===== src/rtl/iir_pkg.sv =====
// Shared constants, types and state encoding for the iir / inverse-FIR datapaths.
package iir_pkg;

    localparam int unsigned DATA_W    = 15;
    localparam int unsigned COEF_W    = 16;
    localparam int unsigned FRAC_BITS = 14;
    localparam int unsigned ACC_W     = 33;
    localparam int unsigned PROD_W    = DATA_W + COEF_W;
    localparam int unsigned ADDR_W    = 2;

    typedef logic signed [DATA_W-1:0] sample_t;
    typedef logic signed [COEF_W-1:0] coef_t;
    typedef logic signed [ACC_W-1:0]  acc_t;
    typedef logic signed [PROD_W-1:0] prod_t;

    localparam sample_t DATA_MAX = DATA_W'(16383);
    localparam sample_t DATA_MIN = DATA_W'(-16384);
    localparam coef_t   COEF_ONE = COEF_W'(16'h4000);

    typedef enum logic [2:0] {
        IDLE = 3'd0,
        MAC0 = 3'd1,
        MAC1 = 3'd2,
        MAC2 = 3'd3,
        OUT  = 3'd4
    } state_t;

endpackage


===== src/rtl/iir_inverse_fir_if.sv =====
// Sample-in / sample-out handshakes plus the coefficient write port.
interface iir_inverse_fir_if;
    import iir_pkg::*;

    sample_t            in_data;
    logic               in_valid;
    logic               in_ready;
    sample_t            out_data;
    logic               out_valid;
    logic               out_ready;
    logic               coef_we;
    logic [ADDR_W-1:0]  coef_addr;
    coef_t              coef_data;

    modport master (
        output in_data, in_valid, out_ready, coef_we, coef_addr, coef_data,
        input  in_ready, out_data, out_valid
    );

    modport slave (
        input  in_data, in_valid, out_ready, coef_we, coef_addr, coef_data,
        output in_ready, out_data, out_valid
    );

endinterface


===== src/rtl/iir_round_sat.sv =====
// Round-half-up of a Q.FRAC_BITS accumulator to an integer sample, then clamp to sample range.
module iir_round_sat
    import iir_pkg::*;
(
    input  acc_t    acc,
    output sample_t dout
);

    localparam int unsigned SHR_W = ACC_W - FRAC_BITS;
    localparam acc_t HALF = ACC_W'(2 ** (FRAC_BITS - 1));
    localparam logic signed [SHR_W-1:0] HI = SHR_W'(DATA_MAX);
    localparam logic signed [SHR_W-1:0] LO = SHR_W'(DATA_MIN);

    acc_t                     biased;
    logic signed [SHR_W-1:0]  shifted;

    // Accumulator headroom guarantees the bias add cannot wrap.
    always_comb begin
        biased  = acc + HALF;
        shifted = SHR_W'(biased >>> FRAC_BITS);
        if (shifted > HI) begin
            dout = DATA_MAX;
        end else if (shifted < LO) begin
            dout = DATA_MIN;
        end else begin
            dout = DATA_W'(shifted);
        end
    end

endmodule


===== src/rtl/iir_inverse_fir.sv =====
// 3-tap inverse FIR for the iir block, one shared MAC stepped by a five-state sequencer.
module iir_inverse_fir
    import iir_pkg::*;
(
    input  logic              clk,
    input  logic              rst,
    iir_inverse_fir_if.slave  bus
);

    state_t  state;
    state_t  state_nxt;

    sample_t d0, d1, d2;
    coef_t   c0, c1, c2;
    acc_t    acc;

    sample_t out_data_q;
    logic    out_valid_q;
    logic    in_ready_q;

    logic    accept_c;
    logic    coef_wr_c;
    coef_t   coef_sel_c;
    sample_t data_sel_c;
    prod_t   prod_c;
    acc_t    acc_sum_c;
    sample_t result_c;

    assign accept_c  = (state == IDLE) && bus.in_valid;
    assign coef_wr_c = (state == IDLE) && bus.coef_we;

    // Tap select for the shared multiplier.
    always_comb begin
        coef_sel_c = '0;
        data_sel_c = '0;
        case (state)
            MAC0: begin coef_sel_c = c0; data_sel_c = d0; end
            MAC1: begin coef_sel_c = c1; data_sel_c = d1; end
            MAC2: begin coef_sel_c = c2; data_sel_c = d2; end
            default: ;
        endcase
    end

    assign prod_c    = PROD_W'(coef_sel_c) * PROD_W'(data_sel_c);
    assign acc_sum_c = acc + ACC_W'(prod_c);

    iir_round_sat u_round_sat (
        .acc  (acc_sum_c),
        .dout (result_c)
    );

    always_ff @(posedge clk) begin
        if (rst) begin
            state <= IDLE;
        end else begin
            state <= state_nxt;
        end
    end

    always_comb begin
        state_nxt = state;
        case (state)
            IDLE:    if (bus.in_valid) state_nxt = MAC0;
            MAC0:    state_nxt = MAC1;
            MAC1:    state_nxt = MAC2;
            MAC2:    state_nxt = OUT;
            OUT:     if (bus.out_ready) state_nxt = IDLE;
            default: state_nxt = IDLE;
        endcase
    end

    // History, coefficients, accumulator and registered outputs.
    always_ff @(posedge clk) begin
        if (rst) begin
            d0          <= '0;
            d1          <= '0;
            d2          <= '0;
            c0          <= COEF_ONE;
            c1          <= '0;
            c2          <= '0;
            acc         <= '0;
            out_data_q  <= '0;
            out_valid_q <= 1'b0;
            in_ready_q  <= 1'b1;
        end else begin
            if (coef_wr_c) begin
                case (bus.coef_addr)
                    2'd0:    c0 <= bus.coef_data;
                    2'd1:    c1 <= bus.coef_data;
                    2'd2:    c2 <= bus.coef_data;
                    default: ;
                endcase
            end
            if (accept_c) begin
                d2  <= d1;
                d1  <= d0;
                d0  <= bus.in_data;
                acc <= '0;
            end else if (state inside {MAC0, MAC1, MAC2}) begin
                acc <= acc_sum_c;
            end
            if (state == MAC2) begin
                out_data_q <= result_c;
            end
            in_ready_q  <= (state_nxt == IDLE);
            out_valid_q <= (state_nxt == OUT);
        end
    end

    assign bus.out_data  = out_data_q;
    assign bus.out_valid = out_valid_q;
    assign bus.in_ready  = in_ready_q;

endmodule


===== src/flat_wrapper.sv =====
// flat-port wrapper written by rule: the top's interface ports become plain ports
module iir_inverse_fir_flat import iir_pkg::*;
  (clk, rst, bus_in_data, bus_in_valid, bus_out_ready, bus_coef_we, bus_coef_addr, bus_coef_data, bus_in_ready, bus_out_data, bus_out_valid);
  iir_inverse_fir_if bus_i ();
  input  logic clk;
  input  logic rst;
  input wire logic [$bits(bus_i.in_data)-1:0] bus_in_data;
  input wire logic [$bits(bus_i.in_valid)-1:0] bus_in_valid;
  input wire logic [$bits(bus_i.out_ready)-1:0] bus_out_ready;
  input wire logic [$bits(bus_i.coef_we)-1:0] bus_coef_we;
  input wire logic [$bits(bus_i.coef_addr)-1:0] bus_coef_addr;
  input wire logic [$bits(bus_i.coef_data)-1:0] bus_coef_data;
  output wire logic [$bits(bus_i.in_ready)-1:0] bus_in_ready;
  output wire logic [$bits(bus_i.out_data)-1:0] bus_out_data;
  output wire logic [$bits(bus_i.out_valid)-1:0] bus_out_valid;
  assign bus_i.in_data = bus_in_data;
  assign bus_i.in_valid = bus_in_valid;
  assign bus_i.out_ready = bus_out_ready;
  assign bus_i.coef_we = bus_coef_we;
  assign bus_i.coef_addr = bus_coef_addr;
  assign bus_i.coef_data = bus_coef_data;
  assign bus_in_ready = bus_i.in_ready;
  assign bus_out_data = bus_i.out_data;
  assign bus_out_valid = bus_i.out_valid;
  iir_inverse_fir u_core (.clk(clk), .rst(rst), .bus(bus_i));
endmodule

===== config.mk =====
export PLATFORM = asap7
export DESIGN_NAME = iir_inverse_fir_flat
export DESIGN_NICKNAME = d
export VERILOG_FILES = /design/src/rtl/iir_pkg.sv /design/src/rtl/iir_inverse_fir_if.sv /design/src/rtl/iir_round_sat.sv /design/src/rtl/iir_inverse_fir.sv /design/src/flat_wrapper.sv
export SDC_FILE = /design/constraint.sdc
export NUM_CORES = 1
export LEC_CHECK = 0
export ABC_CLOCK_PERIOD_IN_PS = 4400
export BUFFER_PORTS_ARGS = -buffer_cell BUFx4_ASAP7_75t_R
export CORE_UTILIZATION = 25
export CORNER = WC
export CTS_CLUSTER_DIAMETER = 25
export CTS_CLUSTER_SIZE = 30
export DETAILED_ROUTE_END_ITERATION = 10
export HOLD_SLACK_MARGIN = 15.0
export SLEW_MARGIN = 30
export SYNTH_ARGS = -nofsm -noshare
export SYNTH_HDL_FRONTEND = slang
export SYNTH_SLANG_ARGS = --single-unit

===== constraint.sdc =====
# times in ps, capacitances in fF
create_clock -name clk -period 4400 [get_ports clk]
set_input_delay 220 -clock clk [delete_from_list [all_inputs] [get_ports clk]]
set_output_delay 220 -clock clk [all_outputs]
set_load 1 [all_outputs]

After elaboration in Yosys (flattened, before gate mapping) --
Index checks and enable logic that the tools add are counted.
Storage, ports and cells: register bits 146, output and inout bits 17, word-level logic and storage cells 40, bits of input ports 38
Operators by class: muxes and demuxes 7, reduce and logical (&&, ||, !) cells 10, $lt $le $gt $ge 2, $add $sub $neg 2, multiply operators 1, equal/unequal tests 7
Operators with widths (count):
- one-hot mux 16 bit (3 select lines) | 1
- one-hot mux 15 bit (3 select lines) | 1
- adder 33 x 15 -> 33 bit (second input constant) | 1
- adder 33 x 31 -> 33 bit | 1
- multiplier 16 x 15 -> 31 bit | 1
- 2-to-1 mux 15 bit | 2
- > comparator 19 x 15 -> 1 bit (second input constant) | 1
- less-than comparator 19 x 15 -> 1 bit (second input constant) | 1
- one-hot mux 3 bit (5 select lines) | 1
- equality test 3 x 2 -> 1 bit (second input constant) | 2
- equality test 3 bit (second input constant) | 2
- logical NOT 3 bit | 2
- 2-to-1 mux 3 bit | 2
- AND reduction 2 bit | 3
- equality test 3 x 1 -> 1 bit (second input constant) | 1
- nonzero test 3 bit | 1
- equality test 2 x 1 -> 1 bit (second input constant) | 1
- equality test 2 bit (second input constant) | 1
- logical AND 1 bit | 2
- logical NOT 2 bit | 1
- OR reduction 2 bit | 1

Depth between registers and ports, before layout --
Gate-level depths: netlist (run 1).
depth after elaboration 8, mapped depth 36

By module --
Synthesis (run 1) repeated with hierarchy kept, for this count alone.
Second synthesis, totals: cell total of the unflattened synthesis 2317, area, all modules 261.303 µm²
Modules (own cells, without submodules):
- iir_inverse_fir | area an instance 250.572 µm², sequential area each 42.282 µm², cells an instance 2217, times used 1
- iir_round_sat | area an instance 10.731 µm², sequential area each 0.000 µm², cells an instance 100, times used 1

Worst setup path after synthesis (run 1) --
No wires, ideal clock.
kind reg2reg, from register u_core.state[0], to register u_core.out_data_q[11], in the netlist u_core.bus.out_data[11], cell stages (with the launch flop) 34, path slack 2453.9 ps, data arrival time 1919.3 ps, buffers on the path 7, clock period less this slack 1946.1 ps, cell sequence DFFHQNx1 -> BUFx6f -> BUFx2 -> BUFx2 -> BUFx2 -> AND2x2 -> AO21x1 -> OAI22x1 -> AND3x1 -> FAx1 -> XNOR2x2 -> OR3x2 -> INVx2 -> FAx1 -> OR2x2 -> AO21x1 -> NAND2x1 -> FAx1 -> OA21x2 -> OA31x2 -> OR4x1 -> OR4x1 -> OA211x2 -> BUFx6f -> AO211x2 -> OA211x2 -> OA211x2 -> AND5x2 -> AND4x1 -> NAND3x1 -> BUFx3 -> AND3x1 -> OA211x2 -> BUFx6f
On the way: cells in the longest elaborated chain, start to end 8, elaborated cells on any way between the ends 12, classes of those cells add/sub (2); mul (1); order compare (2); eq/ne (3); mux (4)
Ends and longest elaborated chain:
- from (decl) | RTL line iir_inverse_fir.sv:10 | state_t state;
- from (signal assigned) | RTL line iir_inverse_fir.sv:56 | state <= state_nxt;
- equality test 3 x 2 -> 1 bit (tied with other cells) | RTL line iir_inverse_fir.sv:36, iir_inverse_fir.sv:102
- one-hot mux 16 bit (3 select lines) or one-hot mux 15 bit (3 select lines) (tied branches) | RTL line iir_inverse_fir.sv:36 | case (state)
- multiplier 16 x 15 -> 31 bit | RTL line iir_inverse_fir.sv:44 | assign prod_c = PROD_W'(coef_sel_c) * PROD_W'(data_sel_c);
- adder 33 x 31 -> 33 bit | RTL line iir_inverse_fir.sv:45 | assign acc_sum_c = acc + ACC_W'(prod_c);
- adder 33 x 15 -> 33 bit | RTL line iir_round_sat.sv:19 | biased = acc + HALF;
- less-than comparator 19 x 15 -> 1 bit | RTL line iir_round_sat.sv:23 | end else if (shifted < LO) begin
- 2-to-1 mux 15 bit | RTL line iir_round_sat.sv:23
- 2-to-1 mux 15 bit | RTL line iir_round_sat.sv:21 | if (shifted > HI) begin
- to (signal assigned) | RTL line iir_inverse_fir.sv:103 | out_data_q <= result_c;
- to (decl) | RTL line iir_inverse_fir.sv:17 | sample_t out_data_q;
Parallel ways exist; a longest one is shown, timed or not. A chain may end at the register's enable or synchronous reset.

Final worst setup path (run 1) --
from register u_core.state[1], to register u_core.out_data_q[12], in the netlist u_core.bus.out_data[12]
The elaborated chain is that of the path after synthesis.

==> results.json, run 1 <==
{
  "place.port_buffers": 54,
  "drt-initial-drc-count": 628,
  "regToRegStartpoint": "u_core.state[1]",
  "worstSetupStartpointType": "flop",
  "grt_setup_unrepaired": "no",
  "worst_hold_path.num_cells": 2,
  "setup_violations": 0,
  "crit_path_slowest_cell": "DFFHQNx2",
  "worst_ep_arrival_time_ps": 2191,
  "routed_wirelength_um": 5530,
  "r2r-end": "u_core.bus.out_data[12]",
  "final-max-slew-violation-count": 0,
  "num-nets-final": 2550,
  "timing.final.crit_period_ps": 2085,
  "cts.htree.levels": 4,
  "max_fclk_ghz": 0.480,
  "starting_density_of_the_core_pct": 25.2,
  "worstHoldEndpoint": "u_core.bus.out_data[0]",
  "hold_start": "u_core.bus.out_data[0]",
  "synthDominantAreaCellType": "FAx1",
  "synthesized_instance_count": 2378,
  "setup.worst_path.start": "u_core.state[1]",
  "synthToLayoutAreaGrowth_pct": 3.87,
  "antennaDiodeCount": 0,
  "drc": 0,
  "ys_dominant_reg_cell": "DFFHQNx1",
  "io_pins": 55,
  "min_period_over_period_pct": 47.4,
  "cellLeakagePower_nw": 3690,
  "ant_nets": 0,
  "critical_path_buf_inv_count": 6,
  "synth.yosys.warnings": 1,
  "status": "complete, no violations",
  "chipWidth_um": 34.9,
  "most_frequent_standard_cell_in_the_layout_excluding_fill_and_tap_cells": "INVx1",
  "critPathMaxStageDelay_ps": 151,
  "final_clock_skew_ps": 11.6,
  "clock_latency_ps": 120,
  "global_route_wire_length_before_repair_um": 8870,
  "max_capacitance_violation_count": 0,
  "syn-cell-area_um2": 271,
  "dr_wl_m3_um": 2550,
  "die-area_um2": 1220,
  "post_route_cells_drive_above_1_share_pct": 31.3,
  "worstSetupEndpointType": "flop",
  "cts_tree": "built",
  "path_delay_family": "simple AND/OR/NAND/NOR gates",
  "power-per-cell-area_nw_per_um2": 467,
  "post_drt_via_cell_ratio": 6.92,
  "most-common-layout-cells": "465 x INVx1, 253 x FAx1, 229 x AND3x1, 192 x NAND2x1, 150 x OA211x2",
  "count_of_distinct_cell_types_in_the_synthesized_netlist": 46,
  "async_flop_share_pct": 0,
  "fp.coreArea_um2": 1070,
  "proportion_of_netlist_area_held_by_the_largest_area_contributor_pct": 19.1,
  "worst_voltage_drop_across_the_vdd_grid_mv": 0.311,
  "drtPass1Iterations": 4,
  "globalRouteOverflowTotal": 0,
  "hold_buffers": 0,
  "root_buffer": "BUFx8",
  "clock_sinks": 145,
  "syn_avg_cell_area_um2": 0.114,
  "fin_hold_ws_ps": 107,
  "timing.slew.headroom_pct": 30.6,
  "first_global_vias": 16320,
  "syn-num-nets": 2669,
  "grt_start_max_net_pins": 96,
  "gp_congestion": 0.583,
  "worst_ep_required_time_ps": 4506,
  "row_count": 121,
  "cts-buffers-inserted": 17,
  "fp.dieH_um": 34.9,
  "wl_m2_um": 2410,
  "synth.yosys.seq_area_share_pct": 15.6,
  "synthTopCellsByArea": "FAx1 19%, DFFHQNx1 16%, INVx1 7.5%",
  "critical_path_class": "flop to flop",
  "routed-via-count": 17819,
  "final-hold-violation-count": 0,
  "dp_hpwl_um": 4380,
  "wl_per_cell_um": 2.15,
  "path_clk_slew_ps": 20,
  "timing.hold.worst.class": "flop to flop",
  "grt_util_all_layers_pct": 5.59,
  "crit_fanout": 26,
  "worst_pin_slew_ps": 222,
  "post_cts.resized_instances": 0,
  "post_cts.repair.setup_buffers": 0,
  "ys_seq_elements": 145,
  "r2r_cells": 28,
  "totalNegativeSetupSlack_ps": 0,
  "reg2reg_setup_slack_ps": 2315,
  "cts.path.max_buffers": 2,
  "routed-wl-m4_um": 536
}
[Yosys cell counts, drive strengths merged (39+ instances only)]
cell type  count
INV          470
BUF          258
FA           253
AND3         229
NAND2        192
OA211        150
DFFHQN       145
AND2         105
XOR2          79
XNOR2         76
AO21          55
NOR2          48
OR2           48
OR3           39
[worst max path at each step]
stage	to	slack, ps	cells past startpoint
after global routing	u_core.bus.out_data[12]	2215	28
after global placement	u_core.bus.out_data[10]	2342	27
after detailed placement	u_core.bus.out_data[10]	2319	28
final	u_core.bus.out_data[12]	2315	28
after CTS	u_core.bus.out_data[10]	2308	28
after floorplan	u_core.bus.out_data[11]	2454	33
[cells by family (layout without fill, tap and decap cells)]
family | Yosys count | after routing | share of synthesized area (%)
buffers and inverters | 728 | 622 | 14.8
adders and majority gates | 290 | 290 | 20.9
AOI/OAI and AO/OA | 361 | 361 | 16.3
and+or+nand+nor | 699 | 699 | 23.1
DFF | 145 | 145 | 15.6
xor gates and xnor gates | 155 | 155 | 9.20
[report_power, final]
part	total [mW]	switching (mW)	internal (mW)
sequential	0.0375	0.00252	0.0346
combinational	0.0533	0.0266	0.0236
clock	0.0405	0.0171	0.0233
[final cells by class]
type | count | area (µm²)
fill | 4735 | 791
multi-input combinational | 1505 | 188
tap | 303 | 8.84
timing repair buffer | 120 | 12.4
sequential | 145 | 42.3
inverter | 470 | 20.7
clock inverter | 13 | 3.12
clock buffer | 19 | 5.63
[stage by stage]
step	total power, mW	area, µm²	std cells	util, %	worst slack [ps]
2_1_floorplan	0.0874	271	2378	-	2454
3_3_place_gp	0.0905	268	2507	25.0	2342
3_5_place_dp	0.0908	269	2517	25.1	2319
4_1_cts	0.131	278	2549	25.9	2308
5_1_grt	0.136	281	2575	26.2	2215
6_report	0.131	281	2575	26.2	2315
[sequential cells by signal (all words and copies together) (netlist names)]
register	flops
u_core.d2	15
u_core.c1	16
u_core.c2	16
u_core.bus.out_data	15
u_core.d0	15
u_core.acc	33
u_core.d1	15
u_core.bus.in_ready	1
u_core.state	3
u_core.c0	16
[per-layer routing]
metal | track usage [%] | vias to the layer above | part of all wire [%]
M3 | 10.2 | 949 | 46
M4 | 1.52 | 49 | 9.7
M1 | - | 6654 | -
M2 | 15.0 | 10163 | 44
M7 | 0 | - | 0
M6 | 0 | 0 | 0
M5 | 0.599 | 4 | 0.74
[tightest hold or removal path: cells and delay by family, from the launching register on]
| family | cells | cell delay, ps |
|---|---|---|
| AO/OA/AOI/OAI | 2 | 46 |
| flip-flops | 1 | 81 |
Note: power is estimated with default switching activity, not from simulation.
==> run 2, diff against run 1 <==
ABC_AREA = 1   (was unset)
ABC_CLOCK_PERIOD_IN_PS = 1840   (was 4400)
clock period = 1840 ps   (was 4400 ps; I/O delays follow)
==> results.json, run 2 <==
{
  "worst_ep_arrival_time_ps": 1868,
  "clock_sinks": 145,
  "fp.coreArea_um2": 1040,
  "status": "complete, no violations",
  "worst_pin_slew_ps": 193,
  "clock_latency_ps": 124,
  "cts-buffers-inserted": 17,
  "post_route_cells_drive_above_1_share_pct": 29.4,
  "worst_ep_required_time_ps": 1946,
  "timing.final.crit_period_ps": 1762,
  "timing.hold.worst.class": "input pin to flop",
  "first_global_vias": 16098,
  "power-per-cell-area_nw_per_um2": 978,
  "synthToLayoutAreaGrowth_pct": 8.47,
  "path_clk_slew_ps": 22,
  "synthesized_instance_count": 2359,
  "r2r_cells": 33,
  "cts_tree": "built",
  "fin_hold_ws_ps": 22.4,
  "worst_voltage_drop_across_the_vdd_grid_mv": 0.705,
  "num-nets-final": 2705,
  "min_setup_slack_post_route_ps": 78.4,
  "routed-via-count": 17069,
  "dp_hpwl_um": 4530,
  "wl_per_cell_um": 1.93,
  "most_frequent_standard_cell_in_the_layout_excluding_fill_and_tap_cells": "INVx1",
  "critPathMaxStageDelay_ps": 127,
  "crit_path_slowest_cell": "DFFHQNx2",
  "ys_dominant_reg_cell": "DFFHQNx1",
  "count_of_distinct_cell_types_in_the_synthesized_netlist": 40,
  "largest-register": "u_core.acc",
  "synth.yosys.seq_area_share_pct": 16.1,
  "max_fclk_ghz": 0.568,
  "cts.path.max_buffers": 2,
  "synthTopCellsByArea": "FAx1 20%, DFFHQNx1 16%, INVx1 10%",
  "crit_fanout": 17,
  "min_period_over_period_pct": 95.7,
  "post_drt_via_cell_ratio": 6.26,
  "ys_seq_elements": 145,
  "fillCellCount": 4655,
  "cts.htree.levels": 4,
  "setup_violations": 0,
  "drtPass1Iterations": 4,
  "proportion_of_netlist_area_held_by_the_largest_area_contributor_pct": 19.6,
  "worstSetupStartpointType": "flop",
  "final_cells": 2725,
  "starting_density_of_the_core_pct": 25.3,
  "syn-num-nets": 2650,
  "largest_register_ff_count": 33,
  "worst_path_most_repeated_cell": "INVx1",
  "post-layout-total-power_uw": 279,
  "io_pins": 55,
  "synthMostInstantiatedCell": "INVx1",
  "fp.dieH_um": 34.4,
  "grt_start_max_net_pins": 58,
  "drc": 0,
  "max_capacitance_violation_count": 0,
  "worstSetupEndpointType": "flop",
  "globalRouteOverflowTotal": 0,
  "place.port_buffers": 54,
  "totalNegativeSetupSlack_ps": 0,
  "dpl_cell_area_um2": 274,
  "grt_util_all_layers_pct": 5.56,
  "die-area_um2": 1190,
  "ant_nets": 0,
  "final-max-slew-violation-count": 0,
  "gp_congestion": 0.582,
  "most-common-layout-cells": "626 x INVx1, 260 x NOR2x1, 253 x FAx1, 152 x OA21x2, 143 x DFFHQNx1",
  "worst_hold_path.num_cells": 2,
  "row_count": 119,
  "async_flop_share_pct": 0,
  "post_route_standard_cell_area_excluding_fillers_um2": 286,
  "antennaDiodeCount": 0,
  "timing.slew.headroom_pct": 39.7,
  "cellLeakagePower_nw": 3690,
  "final-hold-violation-count": 0,
  "synthDominantAreaCellType": "FAx1",
  "utilization_pct": 27.4,
  "syn_avg_cell_area_um2": 0.112,
  "root_buffer": "BUFx8",
  "netlist_top_cells_count": "630 x INVx1, 261 x NOR2x1, 253 x FAx1",
  "drt-initial-drc-count": 412,
  "dp_cells": 2660,
  "routed_wirelength_um": 5270,
  "pre_cts_ws_ps": -9.22,
  "final_clock_skew_ps": 15.3,
  "critical_path_class": "flop to flop",
  "global_route_wire_length_before_repair_um": 8510,
  "synth.yosys.warnings": 1,
  "syn-cell-area_um2": 263,
  "chipWidth_um": 34.4
}
==> run 2: cell families after synthesis <==
logic type / Yosys count / share of synthesized area [%]
AOI/OAI and AO/OA: 446 / 18.3
adders and majority gates: 262 / 20.1
and+or+nand+nor: 590 / 21.9
buffers and inverters: 766 / 14.5
xor gates and xnor gates: 150 / 9.14
DFF: 145 / 16.1
==> run 2: final cells by class <==
type | count | area [µm²] | area share [%]
timing repair buffer | 167 | 14.8 | 5.18
inverter | 635 | 28.0 | 9.81
clock inverter | 14 | 3.13 | 1.10
sequential | 145 | 42.3 | 14.8
clock buffer | 18 | 5.74 | 2.01
tap | 298 | 8.69 | 3.04
multi-input combinational | 1448 | 183 | 64.0
==> run 2: final timing paths <==
path | from | endpoint | slack (ps)
max | u_core.state[1] | u_core.bus.out_data[0] | 78
min | bus_coef_data[11] | u_core.c0[11] | 22
max reg2reg | u_core.state[1] | u_core.bus.out_data[0] | 78
min reg2reg | u_core.c0[5] | u_core.c0[5] | 78
==> run 2: timing repair <==
action / CTS / global route
setup buffers: 2 / 10
gates resized for setup: 0 / 12
pin swaps: 2 / 9
hold buffers: 20 / 1
endpoints found under the setup margin: 15 / 15
endpoints found under the hold margin: 20 / 1
==> run 2: critical path, delay by kind of cell (launching register included) <==
kind,cells,cell delay (ps)
xor+xnor,4,251
compound gates,5,182
fa+ha+maj,5,393
simple gates,10,403
buf+inv,9,378
flops,1,127
==> run 2: where the power goes <==
group	internal (mW)	switching, mW	total, mW
Combinational	0.0394	0.0527	0.0953
Sequential	0.0826	0.00334	0.0863
Clock	0.0575	0.0401	0.0977
Total	0.180	0.0961	0.279
==> run 2: routing by layer <==
metal	wire length [µm]	global-route usage (%)	vias to the layer above
M1	-	-	6534
M2	2270	14.2	9880
M3	2600	10.9	605
M4	345	1.16	50
M5	55	0.808	0
M6	0	0	0
M7	0	0	-
==> run 3, diff against run 2 <==
ABC_AREA = unset   (was 1)
CTS_CLUSTER_SIZE = unset   (was 30)
==> results.json, run 3 (synthesis gave the netlist of run 1 again) <==
{
  "routed-via-count": 18109,
  "chipWidth_um": 34.9,
  "max_fclk_ghz": 0.570,
  "timing.hold.worst.class": "input pin to flop",
  "r2r-end": "u_core.bus.out_data[10]",
  "place.port_buffers": 54,
  "drc": 0,
  "dp_hpwl_um": 4490,
  "cts.path.max_buffers": 2,
  "wl_per_cell_um": 2.11,
  "fin_hold_ws_ps": 24.0,
  "largest_register_ff_count": 33,
  "worst_hold_path.num_cells": 2,
  "worst_ep_arrival_time_ps": 1849,
  "num-nets-final": 2599,
  "die-area_um2": 1220,
  "regToRegStartpoint": "u_core.state[1]",
  "drtPass1Iterations": 4,
  "final_clock_skew_ps": 15.0,
  "fillCellCount": 4698,
  "min_period_over_period_pct": 95.4,
  "largest-register": "u_core.acc",
  "setup_violations": 0,
  "most-common-layout-cells": "464 x INVx1, 253 x FAx1, 229 x AND3x1, 191 x NAND2x1, 150 x OA211x2",
  "worst_ep_required_time_ps": 1933,
  "worst_pin_slew_ps": 206,
  "status": "complete, no violations",
  "globalRouteOverflowTotal": 0,
  "clock_latency_ps": 123,
  "crit_fanout": 14,
  "grt_start_max_net_pins": 82,
  "hold_start": "rst",
  "grt_util_all_layers_pct": 5.58,
  "worst_voltage_drop_across_the_vdd_grid_mv": 0.662,
  "post-layout-total-power_uw": 319,
  "timing.slew.headroom_pct": 35.7,
  "timing.final.crit_period_ps": 1756,
  "post_route_cells_drive_above_1_share_pct": 33.0,
  "critPathMaxStageDelay_ps": 105,
  "max_capacitance_violation_count": 0,
  "final-hold-violation-count": 0,
  "synthToLayoutAreaGrowth_pct": 5.33,
  "cellLeakagePower_nw": 3780,
  "global_route_wire_length_before_repair_um": 8890,
  "drt-initial-drc-count": 568,
  "most_frequent_standard_cell_in_the_layout_excluding_fill_and_tap_cells": "INVx1",
  "critical_path_class": "flop to flop",
  "r2r_cells": 30,
  "path_clk_slew_ps": 21,
  "fp.coreArea_um2": 1070,
  "cts.htree.levels": 4,
  "grt_setup_unrepaired": "no",
  "starting_density_of_the_core_pct": 25.2,
  "post_drt_via_cell_ratio": 6.90,
  "cts-buffers-inserted": 17,
  "gp_congestion": 0.576,
  "clock_sinks": 145,
  "antennaDiodeCount": 0,
  "first_global_vias": 16760,
  "power-per-cell-area_nw_per_um2": 1120,
  "final-max-slew-violation-count": 0,
  "worstSetupStartpointType": "flop",
  "fp.dieH_um": 34.9,
  "routed_wirelength_um": 5520,
  "ant_nets": 0,
  "reg2reg_setup_slack_ps": 84,
  "root_buffer": "BUFx8",
  "worstSetupEndpointType": "flop",
  "cts_tree": "built",
  "worstHoldEndpoint": "u_core.state[2]",
  "row_count": 121,
  "crit_path_slowest_cell": "FAx1",
  "io_pins": 55
}
## run 3: cell types whose count changed in the layout (fill, tap and decap cells not counted), moves of 38 or more
cell     previous run  this run
AND3x1             16       229
AOI21x1            85        37
OAI21x1            61        15
OA21x2            152        30
NOR2x1            260        48
XNOR2x2            20        73
OR2x2              10        48
INVx1             626       464
OA211x2            41       150
XOR2x2            129        79
NAND2x1           106       191
## run 3: how the worst max path moves through the flow
stage                               start                 endpoint  slack, ps  cells after the start
after global routing      u_core.state[1]  u_core.bus.out_data[10]       0.06                     27
after detailed placement  u_core.state[0]  u_core.bus.out_data[10]          7                     29
after global placement    u_core.state[0]  u_core.bus.out_data[10]         17                     29
after CTS                 u_core.state[0]  u_core.bus.out_data[10]          1                     26
final                     u_core.state[1]  u_core.bus.out_data[10]         84                     30
after floorplan           u_core.state[0]  u_core.bus.out_data[10]         -4                     34
## run 3: critical path, delay by kind of cell, from the launching register on
| kind | cells | cell delay [ps] |
|---|---|---|
| adders and majority gates | 4 | 317 |
| AOI/OAI and AO/OA | 7 | 328 |
| buffers and inverters | 7 | 323 |
| DFF | 1 | 96 |
| xor gates and xnor gates | 4 | 249 |
| and+or+nand+nor | 8 | 403 |
## run 3: cell type report
class                           instances  area, µm²  share of cell area, %
Tap cell                              303       8.84                   3.10
Timing Repair Buffer                  169       16.0                   5.60
Clock inverter                         10       2.20                  0.772
Inverter                              470       20.7                   7.25
Sequential cell                       145       42.3                   14.8
Clock buffer                           22       6.43                   2.25
Multi-Input combinational cell       1505        189                   66.2
## run 3: routing by layer
metal	routed length (µm)	global-route usage, %
M7	0	0
M6	0	0
M5	73	0.843
M4	535	1.53
M3	2660	10.7
M2	2260	14.1
## run 3: metrics by stage
stage / cells / utilization, % / area, µm² / TNS [ps] / setup WS (ps)
3_5_place_dp: 2555 / 25.4 / 273 / 0 / 6.54
4_1_cts: 2590 / 26.2 / 282 / 0 / 1.16
5_1_grt: 2624 / 26.6 / 285 / 0 / 0.0604
6_report: 2624 / 26.6 / 285 / 0 / 84.3
3_3_place_gp: 2548 / 25.3 / 272 / 0 / 16.9
2_1_floorplan: 2378 / - / 272 / -23.8 / -3.96
## run 3: what timing repair did
action                     CTS  global route
pin swaps                    3            13
setup buffers                2            22
hold endpoints to repair     1             0
gates resized for setup      0             5
hold buffers                 1             0
setup endpoints to repair    3            15
## run 3: power by group
group	leakage, nW	switching, mW	total [mW]	internal [mW]
Combinational	3220	0.0657	0.129	0.0598
Sequential	390	0.00531	0.0884	0.0827
Clock	162	0.0395	0.102	0.0622
